## config.mk

```make
export PLATFORM = asap7
export DESIGN_NAME = fft_out_streamer
export DESIGN_NICKNAME = d
export VERILOG_FILES = /design/src/rtl/fft_out_streamer.sv
export SDC_FILE = /design/constraint.sdc
export NUM_CORES = 1
export LEC_CHECK = 0
export BUFFER_PORTS_ARGS = -buffer_cell BUFx2_ASAP7_75t_R
export CORE_MARGIN = 1
export CORE_UTILIZATION = 55
export CORNER = TC
export CTS_BUF_LIST = BUFx8_ASAP7_75t_R
export DETAILED_ROUTE_END_ITERATION = 8
export PLACE_DENSITY = 0.85
export SYNTH_ARGS = -nofsm -noshare
export SYNTH_HDL_FRONTEND = slang
export SYNTH_SLANG_ARGS = --single-unit
```

## constraint.sdc

```tcl
# times in ps, capacitances in fF
create_clock -name clk -period 1060 [get_ports clk]
set_input_delay 159 -clock clk [delete_from_list [all_inputs] [get_ports clk]]
set_output_delay 159 -clock clk [all_outputs]
set_load 0.5 [all_outputs]
```

## src/rtl/fft_out_streamer.sv

```systemverilog
`default_nettype none
// ============================================================================
//  Module      : fft_out_streamer
//  Description : Snapshots the FFT result bus on each completed transform and
//                streams the bins one per valid/ready handshake, each with an
//                |re|+|im| magnitude estimate. Optional bit-reversed to
//                natural order reordering.
//  Revision    : 1.0 - initial release
// ----------------------------------------------------------------------------
//  Ports
//    clk         in   system clock, rising edge
//    rst_n       in   asynchronous active-low reset
//    fft_finish  in   completion level from FFT core (rising edge = new frame)
//    fft_data    in   N packed words, word i = fft_data[i*MSB +: MSB]
//    out_valid   out  bin on out_* is valid
//    out_ready   in   consumer accepts on out_valid & out_ready
//    out_data    out  raw packed bin word {re, im}
//    out_mag     out  unsigned |re|+|im|
//    out_index   out  output position k
//    out_last    out  high with the bin at k == N-1
//    busy        out  frame being loaded or streamed
//    overrun     out  sticky: completion edge arrived while busy
// ============================================================================
module fft_out_streamer #(
    parameter int N       = 16,
    parameter int MSB     = 16,
    parameter int BIT_REV = 1
) (
    input  logic                   clk,
    input  logic                   rst_n,
    input  logic                   fft_finish,
    input  logic [MSB*N-1:0]       fft_data,
    output logic                   out_valid,
    input  logic                   out_ready,
    output logic [MSB-1:0]         out_data,
    output logic [MSB/2:0]         out_mag,
    output logic [$clog2(N)-1:0]   out_index,
    output logic                   out_last,
    output logic                   busy,
    output logic                   overrun
);

    localparam int LOG2N = $clog2(N);
    localparam int HALF  = MSB / 2;
    localparam int MAGW  = HALF + 1;

    typedef enum logic [1:0] {
        S_IDLE   = 2'd0,
        S_LOAD   = 2'd1,
        S_STREAM = 2'd2
    } state_t;

    state_t             state;
    state_t             state_next;
    logic               fin_q;
    logic               start;
    logic [MSB*N-1:0]   snap;
    logic               handshake;
    logic               capture;
    logic               present;
    logic               drop;
    logic [LOG2N-1:0]   pos_next;
    logic [LOG2N-1:0]   src_idx;
    logic [MSB-1:0]     src_word;
    logic [MAGW-1:0]    re_ext;
    logic [MAGW-1:0]    im_ext;
    logic [MAGW-1:0]    re_abs;
    logic [MAGW-1:0]    im_abs;
    logic [MAGW-1:0]    mag;

    // Rising edge only: a level held high across frames never re-triggers.
    assign start     = fft_finish & ~fin_q;
    assign handshake = out_valid & out_ready;
    assign busy      = (state != S_IDLE);

    // ------------------------------------------------------------------
    // State register
    // ------------------------------------------------------------------
    always_ff @(posedge clk or negedge rst_n) begin
        if (!rst_n) begin
            state <= S_IDLE;
        end else begin
            state <= state_next;
        end
    end

    // ------------------------------------------------------------------
    // Next-state and control decode
    // ------------------------------------------------------------------
    always_comb begin
        state_next = state;
        capture    = 1'b0;
        present    = 1'b0;
        drop       = 1'b0;
        pos_next   = '0;
        case (state)
            S_IDLE: begin
                if (start) begin
                    capture    = 1'b1;
                    state_next = S_LOAD;
                end
            end
            S_LOAD: begin
                present    = 1'b1;
                pos_next   = '0;
                state_next = S_STREAM;
            end
            S_STREAM: begin
                if (handshake) begin
                    if (out_index == LOG2N'(N - 1)) begin
                        drop       = 1'b1;
                        state_next = S_IDLE;
                    end else begin
                        // Next bin is loaded on the same edge as the
                        // handshake, so out_valid never drops mid-frame.
                        present  = 1'b1;
                        pos_next = out_index + LOG2N'(1);
                    end
                end
            end
            default: begin
                state_next = S_IDLE;
            end
        endcase
    end

    // ------------------------------------------------------------------
    // Buffer address: position k maps to word bitrev(k) or k
    // ------------------------------------------------------------------
    generate
        if (BIT_REV != 0) begin : g_bitrev
            for (genvar b = 0; b < LOG2N; b++) begin : g_bit
                assign src_idx[b] = pos_next[LOG2N-1-b];
            end
        end else begin : g_natural
            assign src_idx = pos_next;
        end
    endgenerate

    assign src_word = snap[int'(src_idx)*MSB +: MSB];

    // One extra bit of headroom makes abs(most-negative) exact and the
    // sum of two halves (max 2^HALF) fit without overflow.
    assign re_ext = {src_word[MSB-1],  src_word[MSB-1:HALF]};
    assign im_ext = {src_word[HALF-1], src_word[HALF-1:0]};
    assign re_abs = re_ext[MAGW-1] ? (MAGW'(0) - re_ext) : re_ext;
    assign im_abs = im_ext[MAGW-1] ? (MAGW'(0) - im_ext) : im_ext;
    assign mag    = re_abs + im_abs;

    // ------------------------------------------------------------------
    // Datapath registers
    // ------------------------------------------------------------------
    always_ff @(posedge clk or negedge rst_n) begin
        if (!rst_n) begin
            fin_q     <= 1'b0;
            snap      <= '0;
            out_valid <= 1'b0;
            out_data  <= '0;
            out_mag   <= '0;
            out_index <= '0;
            out_last  <= 1'b0;
            overrun   <= 1'b0;
        end else begin
            fin_q <= fft_finish;
            if (capture) begin
                snap <= fft_data;
            end
            if (present) begin
                out_valid <= 1'b1;
                out_data  <= src_word;
                out_mag   <= mag;
                out_index <= pos_next;
                out_last  <= (pos_next == LOG2N'(N - 1));
            end else if (drop) begin
                out_valid <= 1'b0;
                out_last  <= 1'b0;
            end
            // A new frame edge while busy is dropped; the stream in
            // flight is left untouched.
            if (start && (state != S_IDLE)) begin
                overrun <= 1'b1;
            end
        end
    end

endmodule
`default_nettype wire
```

## asap7_excerpts/config.mk

```make
# From asap7/config.mk (excerpt)
# The design's config.mk overrides what is set with ?=.
export DONT_USE_CELLS          = *x1p*_ASAP7* *xp*_ASAP7*
export DONT_USE_CELLS          += SDF* ICG*
export PLACE_DENSITY ?= 0.60
export MIN_ROUTING_LAYER       ?= M2
export MIN_CLK_ROUTING_LAYER   ?= M4
export MAX_ROUTING_LAYER       ?= M7
```

## asap7_excerpts/tech.lef

```lef
# From asap7/lef/asap7_tech_1x_201209.lef (excerpt)
LAYER M1
  TYPE ROUTING ;
  DIRECTION VERTICAL ;
  PITCH 0.036 ;
  WIDTH 0.018 ;
END M1
LAYER M2
  TYPE ROUTING ;
  DIRECTION HORIZONTAL ;
  WIDTH 0.018 ;
  PITCH 0.045 0.036 ;
END M2
LAYER M3
  TYPE ROUTING ;
  DIRECTION VERTICAL ;
  PITCH 0.036 ;
  WIDTH 0.018 ;
END M3
LAYER M4
  TYPE ROUTING ;
  DIRECTION HORIZONTAL ;
  PITCH 0.048 ;
  WIDTH 0.024 ;
END M4
LAYER M5
  TYPE ROUTING ;
  DIRECTION VERTICAL ;
  PITCH 0.048 ;
  WIDTH 0.024 ;
END M5
LAYER M6
  TYPE ROUTING ;
  DIRECTION HORIZONTAL ;
  PITCH 0.064 ;
  WIDTH 0.032 ;
END M6
LAYER M7
  TYPE ROUTING ;
  DIRECTION VERTICAL ;
  PITCH 0.064 ;
  WIDTH 0.032 ;
  TYPE ROUTING ;
  DIRECTION VERTICAL ;
END M7
# From asap7/lef/asap7sc7p5t_28_R_1x_220121a.lef (excerpt)
SITE asap7sc7p5t
  CLASS CORE ;
  SIZE 0.054 BY 0.270 ;
END asap7sc7p5t
```

## asap7_excerpts/setRC.tcl

```tcl
# From asap7/setRC.tcl (excerpt)
# kohm/um and fF/um, for estimates until the routed wires are extracted.
set_layer_rc -layer M2 -resistance 4.62311E-02 -capacitance 1.84542E-01
set_layer_rc -layer M3 -resistance 3.63251E-02 -capacitance 1.53955E-01
set_layer_rc -layer M4 -resistance 2.03083E-02 -capacitance 1.89434E-01
set_layer_rc -layer M5 -resistance 1.93005E-02 -capacitance 1.71593E-01
set_layer_rc -layer M6 -resistance 1.18619E-02 -capacitance 1.76146E-01
set_layer_rc -layer M7 -resistance 1.25311E-02 -capacitance 1.47030E-01
set_wire_rc -signal -resistance 3.23151E-02 -capacitance 1.73323E-01
set_wire_rc -clock -resistance 5.13971E-02 -capacitance 1.44549E-01
```

## asap7_excerpts/cells.lib

```liberty
/* Parts of the Liberty data used for synthesis and timing (excerpt, values as in the source). It
   holds, for a selection of cell families, the type with the most total area after synthesis. It
   also covers part of the worst setup path after synthesis. Some of that path's arcs have their
   delay table, with only the index points near the path's slews and loads. Of an arc's conditions,
   only those that set its delay on the path are kept. The other tables are samples, cut to their
   first index points. All files have the units and conditions of the first. Other cells, attributes
   and tables are omitted. */
/* asap7/lib/NLDM/asap7sc7p5t_AO_RVT_TT_nldm_211120.lib.gz */
library (asap7sc7p5t_AO_RVT_TT_nldm_211120) {
  delay_model : table_lookup;
  capacitive_load_unit (1,ff);
  leakage_power_unit : "1pW";
  time_unit : "1ps";
  voltage_unit : "1V";
  input_threshold_pct_fall : 50;
  input_threshold_pct_rise : 50;
  nom_temperature : 25;
  nom_voltage : 0.7;
  output_threshold_pct_fall : 50;
  output_threshold_pct_rise : 50;
  slew_lower_threshold_pct_fall : 10;
  slew_lower_threshold_pct_rise : 10;
  slew_upper_threshold_pct_fall : 90;
  slew_upper_threshold_pct_rise : 90;
  operating_conditions (PVT_0P7V_25C) {
    process : 1;
    temperature : 25;
    voltage : 0.7;
  }
  lu_table_template (delay_template_7x7_x1) {
    variable_1 : input_net_transition;
    variable_2 : total_output_net_capacitance;
  }
  power_lut_template (power_template_7x7_x1) {
    variable_1 : input_transition_time;
    variable_2 : total_output_net_capacitance;
  }
  cell (AO21x1_ASAP7_75t_R) {
    area : 0.08748;
    leakage_power () {
      value : 121.333;
    }
    pin (Y) {
      direction : output;
      function : "(A1 * A2) + (B)";
      timing () {
        related_pin : "A2";
        timing_sense : positive_unate;
        timing_type : combinational;
        cell_rise (delay_template_7x7_x1) {
          index_1 ("5, 10");
          index_2 ("0.72, 1.44, 2.88");
          values ( \
            "16.8038, 20.1051, 26.1078", \
            "18.3292, 21.6238, 27.6304" \
          );
        }
      }
      internal_power () {
        related_pin : "B";
        when : "(!A1 * !A2)";
        rise_power (power_template_7x7_x1) {
          index_1 ("5, 10, 20");
          index_2 ("0.72, 1.44");
          values ( \
            "0.101072, 0.105126", \
            "0.096912, 0.100737", \
            "0.092836, 0.0960597" \
          );
        }
      }
    }
    pin (A1) {
      direction : input;
      capacitance : 0.556025;
    }
    pin (A2) {
      direction : input;
      capacitance : 0.57002;
    }
    pin (B) {
      direction : input;
      capacitance : 0.570737;
    }
  }
}
/* asap7/lib/NLDM/asap7sc7p5t_INVBUF_RVT_TT_nldm_220122.lib.gz */
library (asap7sc7p5t_INVBUF_RVT_TT_nldm_211120) {
  cell (BUFx2_ASAP7_75t_R) {
    area : 0.0729;
    leakage_power () {
      value : 136.426;
    }
    pin (Y) {
      direction : output;
      function : "A";
    }
    pin (A) {
      direction : input;
      capacitance : 0.534279;
    }
  }
}
/* asap7/lib/NLDM/asap7sc7p5t_OA_RVT_TT_nldm_211120.lib.gz */
library (asap7sc7p5t_OA_RVT_TT_nldm_211120) {
  lu_table_template (delay_template_7x7_x1) {
    variable_1 : input_net_transition;
    variable_2 : total_output_net_capacitance;
  }
  cell (OA211x2_ASAP7_75t_R) {
    area : 0.11664;
    pin (Y) {
      direction : output;
      function : "(A1 * B * C) + (A2 * B * C)";
      timing () {
        related_pin : "C";
        timing_sense : positive_unate;
        timing_type : combinational;
        when : "(A1 * A2 * B)";
        cell_fall (delay_template_7x7_x1) {
          index_1 ("20, 40");
          index_2 ("1.44, 2.88");
          values ( \
            "42.104, 46.1781", \
            "49.774, 53.8421" \
          );
        }
      }
    }
    pin (A1) {
      direction : input;
      capacitance : 0.488092;
    }
    pin (A2) {
      direction : input;
      capacitance : 0.516908;
    }
    pin (B) {
      direction : input;
      capacitance : 0.393812;
    }
    pin (C) {
      direction : input;
      capacitance : 0.404454;
    }
  }
}
/* asap7/lib/NLDM/asap7sc7p5t_SEQ_RVT_TT_nldm_220123.lib */
library (asap7sc7p5t_SEQ_RVT_TT_nldm_220123) {
  power_lut_template (passive_power_template_7x1) {
    variable_1 : input_transition_time;
  }
  cell (DFFASRHQNx1_ASAP7_75t_R) {
    area : 0.37908;
    leakage_power () {
      value : 288.555;
    }
    pin (QN) {
      direction : output;
      function : "IQN";
    }
    pin (CLK) {
      direction : input;
      capacitance : 0.462899;
      internal_power () {
        when : "(!D * !RESETN * !SETN * !QN)";
        rise_power (passive_power_template_7x1) {
          index_1 ("5, 10");
          values ( \
            "0.267014, 0.264108" \
          );
        }
      }
    }
    pin (D) {
      direction : input;
      capacitance : 0.561679;
    }
    pin (RESETN) {
      direction : input;
      capacitance : 0.73979;
    }
    pin (SETN) {
      direction : input;
      capacitance : 1.07945;
    }
    ff (IQN,IQNN) {
      clear : "!SETN";
      clocked_on : "CLK";
      next_state : "!D";
      preset : "!RESETN";
    }
  }
}
/* asap7/lib/NLDM/asap7sc7p5t_SIMPLE_RVT_TT_nldm_211120.lib.gz */
library (asap7sc7p5t_SIMPLE_RVT_TT_nldm_211120) {
  lu_table_template (delay_template_7x7_x1) {
    variable_1 : input_net_transition;
    variable_2 : total_output_net_capacitance;
  }
  cell (NAND2x1_ASAP7_75t_R) {
    area : 0.08748;
    pin (Y) {
      direction : output;
      function : "(!A) + (!B)";
      timing () {
        related_pin : "A";
        timing_sense : negative_unate;
        timing_type : combinational;
        cell_fall (delay_template_7x7_x1) {
          index_1 ("20, 40, 80");
          index_2 ("1.44, 2.88");
          values ( \
            "13.1409, 17.5877", \
            "16.3091, 21.5071", \
            "20.5129, 27.1652" \
          );
        }
      }
    }
    pin (A) {
      direction : input;
      capacitance : 0.990183;
    }
    pin (B) {
      direction : input;
      capacitance : 0.990331;
    }
  }
  cell (NOR2x1_ASAP7_75t_R) {
    area : 0.08748;
    leakage_power () {
      value : 82.0628;
    }
    pin (Y) {
      direction : output;
      function : "(!A * !B)";
      timing () {
        related_pin : "A";
        timing_sense : negative_unate;
        timing_type : combinational;
        cell_rise (delay_template_7x7_x1) {
          index_1 ("20, 40, 80");
          index_2 ("0.72, 1.44");
          values ( \
            "13.4771, 16.6966", \
            "16.7342, 20.6124", \
            "20.8504, 25.9927" \
          );
        }
      }
    }
    pin (A) {
      direction : input;
      capacitance : 1.00136;
    }
    pin (B) {
      direction : input;
      capacitance : 1.01718;
    }
  }
  cell (XNOR2x2_ASAP7_75t_R) {
    area : 0.16038;
    pin (Y) {
      direction : output;
      function : "(A * B) + (!A * !B)";
      timing () {
        related_pin : "B";
        timing_sense : negative_unate;
        timing_type : combinational;
        when : "!A";
        cell_fall (delay_template_7x7_x1) {
          index_1 ("10, 20");
          index_2 ("1.44, 2.88");
          values ( \
            "35.6131, 39.2336", \
            "38.2382, 41.883" \
          );
        }
      }
    }
    pin (A) {
      direction : input;
      capacitance : 0.972655;
    }
    pin (B) {
      direction : input;
      capacitance : 0.940348;
    }
  }
}
```

# The excerpt's cells in the synthesized netlist
[synth_cells_by_type]
columns = ["cell_type", "count", "total_area_um2"]
rows = [
  ["DFFASRHQNx1", 291, 110.312],
  ["AO21x1", 336, 29.393],
  ["NOR2x1", 270, 23.620],
  ["BUFx2", 94, 6.853],
  ["OA211x2", 22, 2.566],
  ["NAND2x1", 23, 2.012],
  ["XNOR2x2", 9, 1.443],
  ["other types (42)", 472, 48.887],
  ["total", 1517, 225.086],
]

# Worst setup path after synthesis, arc by arc
# Ideal clock, no wire load.
[synth_path_start]
path_kind = "input -> register"
port_arrival_ps = 159.0
[synth_arcs]
columns = ["cell_type", "arc", "edges", "input_transition_ps", "fanout", "output_load_fF", "arc_delay_ps"]
rows = [
  ["AND4x1", "D to Y", "rise to rise", 0.0, 3, 3.09, 40.7],
  ["BUFx3", "A to Y", "rise to rise", 35.0, 10, 7.27, 33.1],
  ["NAND2x1", "A to Y", "rise to fall", 25.8, 3, 1.68, 14.8],
  ["BUFx3", "A to Y", "fall to fall", 15.9, 10, 5.86, 26.6],
  ["BUFx2", "A to Y", "fall to fall", 17.7, 10, 4.83, 29.5],
  ["OA211x2", "C to Y", "fall to fall", 20.7, 2, 1.65, 43.0],
  ["OA21x2", "A1 to Y", "fall to fall", 16.3, 6, 4.72, 33.8],
  ["NOR2x1", "A to Y", "fall to rise", 22.1, 1, 0.94, 14.8],
  ["XNOR2x2", "B to Y", "rise to fall", 16.2, 1, 1.83, 38.2],
  ["FAx1", "A to CON", "fall to rise", 13.3, 1, 0.62, 21.2],
  ["INVx1", "A to Y", "rise to fall", 34.0, 2, 2.42, 20.8],
  ["FAx1", "A to CON", "fall to rise", 23.7, 1, 0.62, 24.1],
  ["INVx1", "A to Y", "rise to fall", 34.0, 2, 1.57, 17.1],
  ["MAJx2", "A to Y", "fall to fall", 18.7, 1, 0.96, 28.9],
  ["MAJx2", "C to Y", "fall to fall", 10.7, 2, 1.46, 29.0],
  ["XOR2x2", "A to Y", "fall to rise", 12.4, 1, 0.57, 32.3],
  ["AO21x1", "A2 to Y", "rise to rise", 9.0, 1, 0.56, 17.3],
]
[synth_capture]
t_arrival_ps = 624.2
t_required_ps = 1040.7
slack_ps = 416.5

==> flow_metrics.tcl <==
set metrics [dict create \
    status "finished, final reports clean" \
    chipHeight_um 22.2 \
    wl_per_cell_um 2.71 \
    drive_gt1_share_pct 26.7 \
    cts_buffers 35 \
    final_common_cell "AO21x1" \
    cts.sinks 291 \
    netlist_instances 1517 \
    clock_latency_ps 85 \
    async_flop_share_pct 100 \
    rsz0062_at_grt "no" \
    clockRootBuffer "BUFx8" \
    postCtsSetupBuffers 0 \
    wl_m3_mm 2.76 \
    avgSynthCellArea_um2 0.148 \
    tightestPinTransition_ps 305 \
    max_stage_delay_ps 162 \
    timing.rr.start "out_index[0]$_DFFE_PN0P_" \
    hold_viol 0 \
    min_period_ps 804 \
    r2r_end "out_mag[5]$_DFFE_PN0P_" \
    crit_path_end_kind "flip-flop" \
    fin_setup_tns_ps 0 \
    wl_m4_mm 1.07 \
    worst_clock_skew_ps 6.11 \
    clock_path_buffers 3 \
    yosysTopAreaCellShare_pct 49.0 \
    timing.fmax_ghz 1.24 \
    wl_mm 5.95 \
    dr.pass1.iters 4 \
    drc 0 \
    ios 293 \
    dp_hpwl_mm 4.43 \
    cp.arrival_ps 867 \
    crit_required_ps 1123 \
    crit_path_start "out_index[0]$_DFFE_PN0P_" \
    globalRouteTotalUtil_pct 14.3 \
    relSlewSlack_pct 4.74 \
    whs_ps 67.8 \
    final_cell_area_um2 265 \
    cts.clk_slew.worst_paths_ps 15 \
    critPathSlowestCell "NAND2x1" \
    num_vias 17261 \
    syn_area_um2 225 \
    power.total_mw 1.93 \
    finalCritPeriodShare_pct 75.9 \
    slew_viol_final 0 \
    rows 74 \
    power.leakage_nw 168 \
    diodes 0 \
    cap_violations 0 \
    syn2layout_area_growth_pct 17.5 \
    drt-vias-per-instance 7.86 \
    place_congestion 0.642 \
    wl_m2_mm 1.85 \
    cts_htree_levels 2 \
    fin_nets 2286 \
    r2r_cells 16 \
    yosysSeqAreaShare_pct 49.0 \
    grt_pass1_vias 15375 \
    critical_path.max_fanout 42 \
    tritoncts "done" \
    start_util_pct 55.8 \
    path_cells "OR3x2, NAND2x1, AND2x2, OA33x2, AO22x1, OA22x2, NOR2x1, XNOR2x2, FAx1, INVx1, FAx1, INVx1, MAJx2, MAJx2, XOR2x2, AO21x1" \
    post_cts_resized 0 \
    synth_area_leader_cell "DFFASRHQNx1" \
    setup_violations 0 \
    io_buffers 292 \
    synth-warning-count 1 \
    drt_iter0_drc 833 \
    ff2ff_setup_slack_ps 256 \
    n_fill_cell 2055 \
    grt_pass1_wl_mm 8.67 \
    synth_area_leaders "DFFASRHQNx1 49%, AO21x1 13%, NOR2x1 10%, BUFx2 3.0%, AND3x1 3.0%" \
    crit_type "reg -> reg" \
    drtAntennaViolNets 0 \
    die_w_um 22.2 \
    core-area_um2 404 \
    synth_ff_type "DFFASRHQNx1" \
    yosysUniqueCellTypes 49 \
    layout_common_cells "336 x AO21x1, 291 x DFFASRHQNx1, 291 x TIEHIx1, 291 x BUFx2, 270 x NOR2x1" \
    postCtsHoldBufs 0 \
    p_per_area_nw_per_um2 7280 \
    grt-ovfl-total 0 \
    start_kind "flip-flop" \
    crit_end "out_mag[5]$_DFFE_PN0P_" \
    die_area_um2 494 \
    vdd_drop_max_uv 3560 \
    grt_max_degree 166 \
    hold_path_class "reg -> reg" \
    ys_ff_latch 291 \
    dpl_cell_area_um2 254 \
]
flip-flops by register name, indices dropped and copies added, names as in the netlist:
name	cells
out_mag	9
out_data	16
overrun	1
out_last	1
state	2
snap	256
fin_q	1
out_valid	1
out_index	4
metal layers:
| layer | share of wire [%] | vias up | GRT usage [%] |
|---|---|---|---|
| M1 | - | 5982 | - |
| M2 | 31 | 9180 | 33.5 |
| M3 | 46 | 1819 | 27.3 |
| M4 | 18 | 273 | 6.25 |
| M5 | 4.3 | 7 | 3.68 |
| M6 | 0.22 | 0 | 0 |
| M7 | 0 | - | 0 |
where the power goes:
group / switching, mW / leakage (nW) / total [mW] / internal, mW
sequential: 0.140 / 49.8 / 0.680 / 0.540
combinational: 0.470 / 106 / 0.982 / 0.513
clock: 0.115 / 11.5 / 0.264 / 0.149
total: 0.725 / 168 / 1.93 / 1.20
synthesized netlist by cell type, types with 2 or more instances:
cell and n:
AND2x2 34, AND3x1 76, AND4x1 15, AO211x2 3, AO21x1 336, AO221x1 21
AO222x2 2, AO22x1 12, AO22x2 2, AOI211x1 5, AOI21x1 2, AOI22x1 2
BUFx2 94, BUFx3 17, BUFx4f 4, BUFx6f 9, DFFASRHQNx1 291, FAx1 2
INVx1 62, INVx2 2, MAJx2 3, NAND2x1 23, NAND2x2 2, NOR2x1 270
NOR3x1 2, OA211x2 22, OA21x2 58, OA221x2 5, OA222x2 6, OA22x2 10
OA31x2 4, OA33x2 6, OAI21x1 17, OR2x2 11, OR3x1 25, OR4x1 31
OR5x1 2, XNOR2x2 9, XOR2x1 2, XOR2x2 9
kinds of logic (layout without fill, tap and decap cells):
| group | count (synthesis) | count (layout) | synth area share, % |
|---|---|---|---|
| and+or+nand+nor | 497 | 497 | 19.9 |
| DFF | 291 | 291 | 49.0 |
| xor gates and xnor gates | 20 | 20 | 1.44 |
| adders and majority gates | 5 | 5 | 0.356 |
| buffers and inverters | 188 | 428 | 5.75 |
| other | 1 | 291 | 0.0194 |
| AOI/OAI and AO/OA | 515 | 515 | 23.5 |
worst min-delay path by stage:
stage | end | depth (start not counted) | slack [ps] | startpoint
5_1_grt | overrun$_DFFE_PN0P_ | 2 | 70 | overrun$_DFFE_PN0P_
2_1_floorplan | overrun$_DFFE_PN0P_ | 2 | 66 | overrun$_DFFE_PN0P_
6_report | overrun$_DFFE_PN0P_ | 2 | 68 | overrun$_DFFE_PN0P_
3_5_place_dp | overrun$_DFFE_PN0P_ | 2 | 68 | overrun$_DFFE_PN0P_
3_3_place_gp | overrun$_DFFE_PN0P_ | 2 | 67 | overrun$_DFFE_PN0P_
4_1_cts | overrun$_DFFE_PN0P_ | 2 | 68 | overrun$_DFFE_PN0P_
per-stage QoR:
stage / setup WS, ps / util (%) / instances
floorplan: 416 / - / 1807
global placement: 241 / 63.1 / 2132
detailed placement: 225 / 63.1 / 2132
CTS: 267 / 65.2 / 2192
global route: 239 / 65.6 / 2195
finish: 256 / 65.6 / 2195
area by class of cell:
class | instances | area, um2 | share of cell area [%]
multi-input combinational | 1037 | 102 | 38.5
tap | 148 | 4.32 | 1.63
timing repair buffer | 304 | 23.8 | 9.01
tie | 291 | 12.7 | 4.81
clock inverter | 14 | 0.685 | 0.259
clock buffer | 46 | 8.05 | 3.04
sequential | 291 | 110 | 41.7
inverter | 64 | 2.83 | 1.07
worst max-delay path, delay by kind of cell (launching register included):
| family | cells | cell delay, ps |
|---|---|---|
| compound gates | 4 | 111 |
| xor+xnor | 2 | 64 |
| fa+ha+maj | 4 | 108 |
| buf+inv | 2 | 40 |
| flops | 1 | 103 |
| simple gates | 4 | 333 |
Power figures use the tool's default switching activity.
